File: src/rtl/uart_sim_fifo.sv
// Simulation UART: CPU stores queue in a TX FIFO drained one character every DRAIN_CYCLES clocks.
// Optional build macro UART_SIM_IRQ_EN adds the irq output and the IRQCFG register at offset 0x10.
module uart_sim_fifo #(
  parameter logic [31:0] BASE_ADDR    = 32'h4000_0000,
  parameter int          FIFO_DEPTH   = 16,
  parameter int          DRAIN_CYCLES = 4
) (
  input  logic        clk,
  input  logic        rst_n,
  input  logic        write_enable,
  input  logic        read_enable,
  input  logic [31:0] address,
  input  logic [31:0] write_data,
  output logic [31:0] read_data,
`ifdef UART_SIM_IRQ_EN
  output logic        irq,
`endif
  output logic        tx_valid,
  output logic [7:0]  tx_byte
);
  localparam int            AW         = $clog2(FIFO_DEPTH);
  localparam int            TW         = (DRAIN_CYCLES > 1) ? $clog2(DRAIN_CYCLES) : 1;
  localparam int            LOAD_I     = DRAIN_CYCLES - 1;
  localparam logic [TW-1:0] TIMER_LOAD = LOAD_I[TW-1:0];
  localparam logic [AW:0]   DEPTH      = FIFO_DEPTH[AW:0];

  logic [31:0]   offset;
  logic          sel_txdata, sel_status, sel_ctrl, sel_txcount;
  logic [7:0]    mem [FIFO_DEPTH];
  logic [AW-1:0] wr_ptr, rd_ptr;
  logic [AW:0]   count, count_next;
  logic [TW-1:0] timer;
  logic          timer_active, drain_en, overflow;
  logic [31:0]   txcount;
  logic          full, empty, push_req, push_ok, pop, flush, overflow_set;
  logic [7:0]    count_byte;
  logic [31:0]   status_word, rd_mux;
  logic          unused_bits;
`ifdef UART_SIM_IRQ_EN
  logic          sel_irqcfg, empty_ie, overflow_ie;
`endif

  assign offset      = address - BASE_ADDR;
  assign sel_txdata  = (offset == 32'h0);
  assign sel_status  = (offset == 32'h4);
  assign sel_ctrl    = (offset == 32'h8);
  assign sel_txcount = (offset == 32'hC);
`ifdef UART_SIM_IRQ_EN
  assign sel_irqcfg  = (offset == 32'h10);
`endif
  assign unused_bits = ^write_data[31:8];

  assign full         = (count == DEPTH);
  assign empty        = (count == '0);
  assign flush        = write_enable && sel_ctrl && write_data[1];
  // The timer only runs while entries exist, so reaching zero always has a head to pop.
  assign pop          = timer_active && drain_en && (timer == '0) && !flush;
  assign push_req     = write_enable && sel_txdata;
  assign push_ok      = push_req && (!full || pop);
  assign overflow_set = push_req && full && !pop;
  assign count_next   = flush ? '0
                      : count + {{AW{1'b0}}, push_ok} - {{AW{1'b0}}, pop};

  assign count_byte  = 8'(count);
  assign status_word = {16'h0, count_byte, 4'h0, overflow, timer_active, empty, full};

  always_comb begin
    rd_mux = 32'h0;
    if (sel_status)       rd_mux = status_word;
    else if (sel_ctrl)    rd_mux = {31'h0, drain_en};
    else if (sel_txcount) rd_mux = txcount;
`ifdef UART_SIM_IRQ_EN
    else if (sel_irqcfg)  rd_mux = {30'h0, overflow_ie, empty_ie};
`endif
  end

  always_ff @(posedge clk) begin
    if (push_ok) mem[wr_ptr] <= write_data[7:0];
  end

  always_ff @(posedge clk or negedge rst_n) begin
    if (!rst_n) begin
      wr_ptr       <= '0;
      rd_ptr       <= '0;
      count        <= '0;
      timer        <= '0;
      timer_active <= 1'b0;
      drain_en     <= 1'b1;
      overflow     <= 1'b0;
      txcount      <= '0;
      read_data    <= '0;
      tx_valid     <= 1'b0;
      tx_byte      <= '0;
    end else begin
      count    <= count_next;
      tx_valid <= pop;
      if (read_enable) read_data <= rd_mux;

      if (push_ok) wr_ptr <= wr_ptr + AW'(1);
      if (flush)    rd_ptr <= wr_ptr;
      else if (pop) rd_ptr <= rd_ptr + AW'(1);

      if (pop) begin
        tx_byte <= mem[rd_ptr];
`ifndef SYNTHESIS
        $write("%c", mem[rd_ptr]);
`endif
      end

      // drain_en low freezes the timer in place; re-enabling resumes without a reload.
      if (flush) begin
        timer_active <= 1'b0;
      end else if (timer_active) begin
        if (drain_en) begin
          if (timer != '0)            timer <= timer - TW'(1);
          else if (count_next != '0) timer <= TIMER_LOAD;
          else                       timer_active <= 1'b0;
        end
      end else if (drain_en && !empty) begin
        timer_active <= 1'b1;
        timer        <= TIMER_LOAD;
      end

      if (write_enable && sel_ctrl) drain_en <= write_data[0];

      if (overflow_set)                                      overflow <= 1'b1;
      else if (write_enable && sel_status && write_data[3]) overflow <= 1'b0;

      if (write_enable && sel_txcount) txcount <= '0;
      else if (pop)                    txcount <= txcount + 32'd1;
    end
  end

`ifdef UART_SIM_IRQ_EN
  always_ff @(posedge clk or negedge rst_n) begin
    if (!rst_n) begin
      empty_ie    <= 1'b0;
      overflow_ie <= 1'b0;
      irq         <= 1'b0;
    end else begin
      if (write_enable && sel_irqcfg) begin
        empty_ie    <= write_data[0];
        overflow_ie <= write_data[1];
      end
      irq <= (empty_ie && empty) || (overflow_ie && overflow);
    end
  end
`endif

endmodule
File: config.mk
export PLATFORM = ihp-sg13g2
export DESIGN_NAME = uart_sim_fifo
export DESIGN_NICKNAME = d
export VERILOG_FILES = /design/src/rtl/uart_sim_fifo.sv
export SDC_FILE = /design/constraint.sdc
export NUM_CORES = 1
export LEC_CHECK = 0
export BUFFER_PORTS_ARGS = -buffer_cell sg13g2_buf_2
export CORE_ASPECT_RATIO = 0.9
export CORE_MARGIN = 20
export CORE_UTILIZATION = 59
export DETAILED_ROUTE_END_ITERATION = 10
export PLACE_DENSITY = 0.88
export SYNTH_ARGS = -nofsm -noshare
export SYNTH_HDL_FRONTEND = slang
export SYNTH_SLANG_ARGS = --single-unit
File: constraint.sdc
create_clock -name clk -period 2.3 [get_ports clk]
set_clock_uncertainty 0.15 [all_clocks]
set_input_delay 0.115 -clock clk [delete_from_list [all_inputs] [get_ports clk]]
set_output_delay 0.115 -clock clk [all_outputs]
set_load 0.01 [all_outputs]
==> results.md, run 1 <==
* P&R area growth vs syn at 18.2%
* CP required at 2330 ps
* Max-cap violations at 0
* Reg2reg end: mem[11][1]
* Seq/Total Area, Yosys at 56.9%
* Non-filler cells, final at 1121
* DR vias/cell at 6.22
* Slew Viols, Final at 0
* Final min period at 2130 ps
* Final hold viol count at 0
* CTS max path bufs at 3
* Antenna-violating nets left at 0
* Placed cell count at 1075
* First-pass GRT wire length at 51600 um
* Num rows at 44
* Resized cells post-CTS at 0
* Worst-path clk slew at 30 ps
* Post-route cell area at 22300 um2
* Hold path depth at 3
* Crit end category: flip-flop
* Final setup violation count at 0
* Mapped Cells at 840
* Flops & latches, synth at 219
* Final nets at 1190
* Max-fanout violation count at 0
* Least-Margin Pin Slew at 438 ps
* WHS Endpoint: txcount[31]
* Drt pass-1 iters at 5
* Root Buffer: buf_8
* Synthesized area at 18900 um2
* Die Y at 210 um
* Num CTS Buffers at 33
* Power Dens Cells at 374 nW/um2
* Worst r2r path cells at 9
* CP arrival at 2160 ps
* Starting Density at 60.3%
* R2r setup slk at 170 ps
* Hold slack at 17.5 ps
* Worst skew pair latency at 300 ps
* DP Area at 20700 um2
* Setup TNS at 0 ps
* Final core utilization at 71.3%
* Leak at 718 nW
* Peak VDD IR at 4.78 mV
* N_taps at 0
* Synth unique cells at 34
* Layout cell share with drive strength beyond 1 at 12.8%
* RR Startpoint: timer_active
* Fmax at 469 MHz
* Ys Warns at 1
* H-tree depth at 2
* Final period utilization at 92.7%
* Syn avg cell area at 22.5 um2
* Metal3 WL at 14600 um
* Via count at 6968
* Status: completed
* RSZ-0062 raised after global routing: no
* CTS tree: built
* Core footprint at 31300 um2
* Post-DP HPWL at 24900 um
* Post-CTS Repair Setup Buffers at 0
* Metal4 routed WL at 1060 um
* Crit Path Max Fanout at 8
* Initial antenna violation count at 0
* Metal2 wire length at 17800 um
* Critical path type: reg2reg
* Hold Buf Count CTS at 12
* Startpoint class of the critical path: flip-flop
* Diode count at 0
* Routability cong. at 0.570
* CTS Sinks at 219
* DIE AREA at 47900 um2
* Hold Path Class: in2reg
* Port Buffers at 84
* First DRT Iteration DRCs at 356
* Drc violations at 0
* Number of global-route vias before repair at 7219
* Largest net degree at the start of global routing at 9
* Grt total ovfl at 0
* Final WL at 33500 um
* Io pins at 109
* Global Route Usage Sum at 9.12%
* HP Start: write_enable
* Rel. slew slack at 82.5%
* DR WL/cell at 29.8 um
* Die width at 229 um
[cell families after synthesis]
| family | synth area share [%] |
|---|---|
| AOI/OAI and AO/OA | 3.87 |
| xor gates and xnor gates | 3.08 |
| muxes | 21.4 |
| and+or+nand+nor | 10.2 |
| DFF | 56.9 |
| buffers and inverters | 4.55 |
| other | 0.0385 |
[sequential cells by signal, summed over array words and instances (netlist names)]
name / cells
rd_ptr: 4
timer_active: 1
timer: 2
wr_ptr: 4
read_data: 32
overflow: 1
mem: 128
tx_byte: 8
drain_en: 1
txcount: 32
count: 5
tx_valid: 1
[layout by cell type, fill, tap and decap left out, types with 3 or more instances in the layout]
| master | synthesis | final |
|---|---|---|
| dfrbpq_1 | 219 | 219 |
| mux2_1 | 141 | 141 |
| tiehi | 1 | 128 |
| buf_2 | 20 | 95 |
| buf_1 | 53 | 90 |
| nor2_1 | 59 | 59 |
| inv_1 | 43 | 43 |
| nand2_1 | 42 | 42 |
| mux4_1 | 39 | 39 |
| buf_16 | 0 | 29 |
| a22oi_1 | 28 | 28 |
| xnor2_1 | 27 | 27 |
| o21ai_1 | 25 | 25 |
| nand3_1 | 16 | 16 |
| nor3_1 | 16 | 16 |
| xor2_1 | 13 | 13 |
| a21oi_1 | 13 | 13 |
| and2_1 | 12 | 12 |
| dlygate4sd3_1 | 0 | 12 |
| nor4_1 | 11 | 11 |
| nand4_1 | 10 | 10 |
| nor2b_1 | 7 | 7 |
| nor4_2 | 7 | 7 |
| nand2b_1 | 6 | 6 |
| buf_8 | 0 | 5 |
| nor3_2 | 4 | 4 |
| nand3b_1 | 4 | 4 |
| and3_1 | 4 | 4 |
| a21o_1 | 3 | 3 |
| a221oi_1 | 3 | 3 |
[cells in the mapped netlist]
cell / count / area (um2)
xnor2_1: 27 / 392
or2_1: 2 / 18.1
nor2_2: 1 / 10.9
inv_1: 43 / 234
nand2b_1: 6 / 54.4
buf_4: 4 / 58.1
nor3_1: 16 / 145
nand4_1: 10 / 109
nand3b_1: 4 / 50.8
buf_1: 53 / 385
mux4_1: 39 / 1490
dfrbpq_1: 219 / 10700
a221oi_1: 3 / 43.5
buf_2: 20 / 181
xor2_1: 13 / 189
nor3_2: 4 / 65.3
and4_1: 2 / 29.0
and2_1: 12 / 109
or3_1: 1 / 12.7
and3_1: 4 / 50.8
a21oi_1: 13 / 118
nor2b_1: 7 / 63.5
tiehi: 1 / 7.26
nor4_1: 11 / 120
nor2_1: 59 / 428
nor4_2: 7 / 152
nand2_1: 42 / 305
or4_1: 2 / 29.0
mux2_1: 141 / 2560
a21o_1: 3 / 38.1
a22oi_1: 28 / 304
o21ai_1: 25 / 227
nand3_1: 16 / 145
nand2_2: 2 / 21.8
[where the power goes]
group          switching, mW  internal, mW
registers            0.00109          5.14
logic                  0.103        0.0657
clock network           1.06          1.98
[through the flow]
step                      total power [mW]  worst slack (ps)
after CTS                             8.35               186
after global routing                  8.51              39.7
after floorplan                       5.27               590
final                                 8.35               169
after detailed placement              5.33               189
after global placement                5.33               257
[worst max-delay path by stage]
stage,start,to,cells past startpoint
6_report,timer_active,mem[11][1],9
3_3_place_gp,timer_active,mem[11][2],9
5_1_grt,timer_active,mem[11][1],9
4_1_cts,timer_active,mem[11][1],9
3_5_place_dp,address[31],mem[11][1],10
2_1_floorplan,rd_ptr[2],tx_byte[4],5
[routing by layer]
metal	vias to the layer above	share of wire, %	track usage (%)
Metal5	-	0.018	0
Metal4	2	3.2	0.0813
Metal3	173	44	14.3
Metal2	3192	53	22.9
Metal1	3601	-	-
[cell type report]
class	instances	area, um2
tie	128	929
multi-input combinational	500	7280
clock buffer	34	1430
fill	1276	8980
timing repair buffer	197	1710
sequential	219	10700
inverter	43	234
[worst max-delay path, cell delays in order, from the launching register on]
cell      delay, ps
dfrbpq_1        190
inv_1           100
nor4_2          360
a21o_1          190
and3_1          220
and2_1          150
nand2_2         100
nor2_1           90
buf_1           240
mux2_1          220
No activity file was read; power rests on OpenSTA's default activity.
==> inputs of run 2 (changes only) <==
--- a/config.mk
+++ b/config.mk
@@ -10,7 +10,7 @@
 export CORE_MARGIN = 20
 export CORE_UTILIZATION = 59
 export DETAILED_ROUTE_END_ITERATION = 10
-export PLACE_DENSITY = 0.88
+export PLACE_DENSITY = 0.82
 export SYNTH_ARGS = -nofsm -noshare
 export SYNTH_HDL_FRONTEND = slang
 export SYNTH_SLANG_ARGS = --single-unit
==> run 2 against run 1 <==
  * Routed wire length down 4.3%
  * Cell count did not move
  * Sequential power barely moved
  * Via count down 3.9%
==> results.md, run 2 (synthesis gave the netlist of run 1 again) <==
* Final min period at 2080 ps (-46.4 ps)
* Hold path depth at 3 (unchanged)
* GRT busiest layer: Metal2
* Setup TNS at 0 ps (unchanged)
* Global Route Usage Sum at 8.79% (-0.33 points)
* Layout cell share with drive strength beyond 1 at 12.8% (+0.089 points)
* Critical path type: reg2reg
* Io pins at 109 (unchanged)
* Max-fanout violation count at 0 (unchanged)
* RR Startpoint: txcount[0]
* Drt pass-1 iters at 4 (-1)
* Area of the multi-input gates at 7280 um2 (unchanged)
* Status: completed
* Crit end category: flip-flop
* Max-cap violations at 0 (unchanged)
* Post-DP HPWL at 24100 um (-3.5%)
* Switching power at 1.15 mW (-1.4%)
* Setup WS post-layout at 215 ps (+46.4 ps)
* Core footprint at 31300 um2 (unchanged)
* RSZ-0062 raised after global routing: no
* Number of global-route vias before repair at 7222 (+0.042%)
* Power Dens Cells at 374 nW/um2 (-0.16%)
* Final WL at 32000 um (-4.3%)
* Fillers at 1296 (+1.6%)
* Net Sw Frac at 13.8% (-0.16 points)
* CTS Sinks at 219 (unchanged)
* Worst-path clk slew at 30 ps (about the same)
* Metal4 routed WL at 480 um (-55%)
* Largest net degree at the start of global routing at 9 (unchanged)
* FF/Latch Area at 10700 um2 (unchanged)
* DR vias/cell at 5.97 (-3.9%)
* Startpoint class of the critical path: flip-flop
* Final setup violation count at 0 (unchanged)
* Post-place setup slack at 212 ps (+22.4 ps)
* Rel. slew slack at 84.1% (+1.5 points)
* Placed cell count at 1076 (+0.093%)
* H-tree depth at 2 (unchanged)
* Worst skew pair latency at 300 ps (about the same)
* Starting Density at 60.3% (unchanged)
* DP Area at 20700 um2 (about the same)
* HP Start: write_enable
* Drc violations at 0 (unchanged)
* Biggest register: mem
* Max FFs per register at 128 (unchanged)
* Gate power share at 2.0% (about the same)
* Hold Path Class: in2reg
* Routing usage on Metal2 at 21.1% (-1.8 points)
* Largest regs: mem x128, read_data x32, txcount x32
* Num CTS Buffers at 33 (unchanged)
* Grt total ovfl at 0 (unchanged)
* Clock power share at 36.4% (about the same)
* Leak at 716 nW (-0.35%)
* Metal4 GRT Util at 0% (-0.081 points)
* Post-CTS Repair Setup Buffers at 0 (unchanged)
* P&R area growth vs syn at 18.2% (about the same)
* Final period utilization at 90.6% (-2.0 points)
* P_int at 7.18 mW (about the same)
* Slew Viols, Final at 0 (unchanged)
* DR WL/cell at 28.5 um (-4.3%)
* CP arrival at 2110 ps (-50 ps)
* Reg2reg end: txcount[31]
* N_taps at 0 (unchanged)
* CTS max path bufs at 3 (unchanged)
* Routability cong. at 0.570 (about the same)
* Final core utilization at 71.3% (about the same)
* Most frequent cells in the layout: 219 x dfrbpq_1, 141 x mux2_1, 128 x tiehi, 96 x buf_2, 90 x buf_1
* Root Buffer: buf_8
* Num rows at 44 (unchanged)
* Via count at 6694 (-3.9%)
* Port Buffers at 84 (unchanged)
* Metal3 WL at 14500 um (-0.85%)
* Final nets at 1190 (unchanged)
* Most common cell after layout, fill and taps aside: dfrbpq_1
* Peak VDD IR at 10.5 mV (+120%)
* Fmax at 480 MHz (+2.2%)
* Sequential share of power at 61.7% (+0.2 points)
* Initial antenna violation count at 0 (unchanged)
* Post-route cell area at 22300 um2 (about the same)
* R2r setup slk at 220 ps (+50 ps)
* Metal2 wire length at 17100 um (-4.1%)
* First DRT Iteration DRCs at 299 (-16%)
* Hold slack at 9.86 ps (-7.65 ps)
* CP required at 2330 ps (about the same)
* Worst r2r path cells at 8 (-1)
* Metal3 usage at 14.7% (+0.32 points)
* Antenna-violating nets left at 0 (unchanged)
* DIE AREA at 47900 um2 (unchanged)
* Diode count at 0 (unchanged)
* First-pass GRT wire length at 50200 um (-2.7%)
* CTS tree: built
* Crit Path Max Fanout at 5 (-3)
* Die width at 229 um (unchanged)
* Pwr Total at 8.34 mW (-0.19%)
* Die Y at 210 um (unchanged)
* WHS Endpoint: txcount[31]
* Final hold viol count at 0 (unchanged)
* Least-Margin Pin Slew at 399 ps (-38.3 ps)
* Non-filler cells, final at 1121 (unchanged)
-- run 2: changes by cell type in the layout (fill, tap and decap cells not counted), sizes merged --
cell	previous run	this run
buf	219	220
dlygate4sd3	12	11
-- run 2: layout make-up --
class,count,area share (%)
Sequential cell,219,48.1
Multi-Input combinational cell,500,32.6
Timing Repair Buffer,197,7.64
Clock buffer,34,6.43
Tie cell,128,4.16
Inverter,43,1.05
-- run 2: how the worst max path moves through the flow --
stage | cells past startpoint | from | end | slack, ps
after floorplan | 5 | rd_ptr[2] | tx_byte[4] | 590
after global placement | 9 | address[31] | mem[2][1] | 220
after detailed placement | 9 | address[31] | mem[2][7] | 210
after CTS | 8 | txcount[0] | txcount[31] | 240
after global routing | 8 | txcount[0] | txcount[31] | 70
final | 8 | txcount[0] | txcount[31] | 220
-- run 2: timing repair --
action | CTS | global route
resized for setup | 0 | 0
hold buffers | 11 | 0
endpoints found under the hold margin | 38 | 0
-- run 2: worst max-delay path, stage by stage, from the launching register on --
cell and delay, ps:
dfrbpq_1 240, nand3_1 270, nor3_2 240, nand4_1 260, nor4_1 190, nand3_1 130
nor4_1 230, xor2_1 170, and2_1 100
-- run 2: layer usage --
metal	up-vias	share of wire, %
Metal4	0	1.5
Metal2	3001	53
Metal1	3601	-
Metal5	-	0
Metal3	92	45
-- run 2: power groups by stage --
stage               logic (mW)  registers (mW)  clock network [mW]
CTS                      0.161            5.14                3.05
detailed placement       0.150            5.18                   0
global route             0.182            5.14                3.19
finish                   0.166            5.14                3.03
global placement         0.147            5.18                   0
floorplan               0.0827            5.18                   0
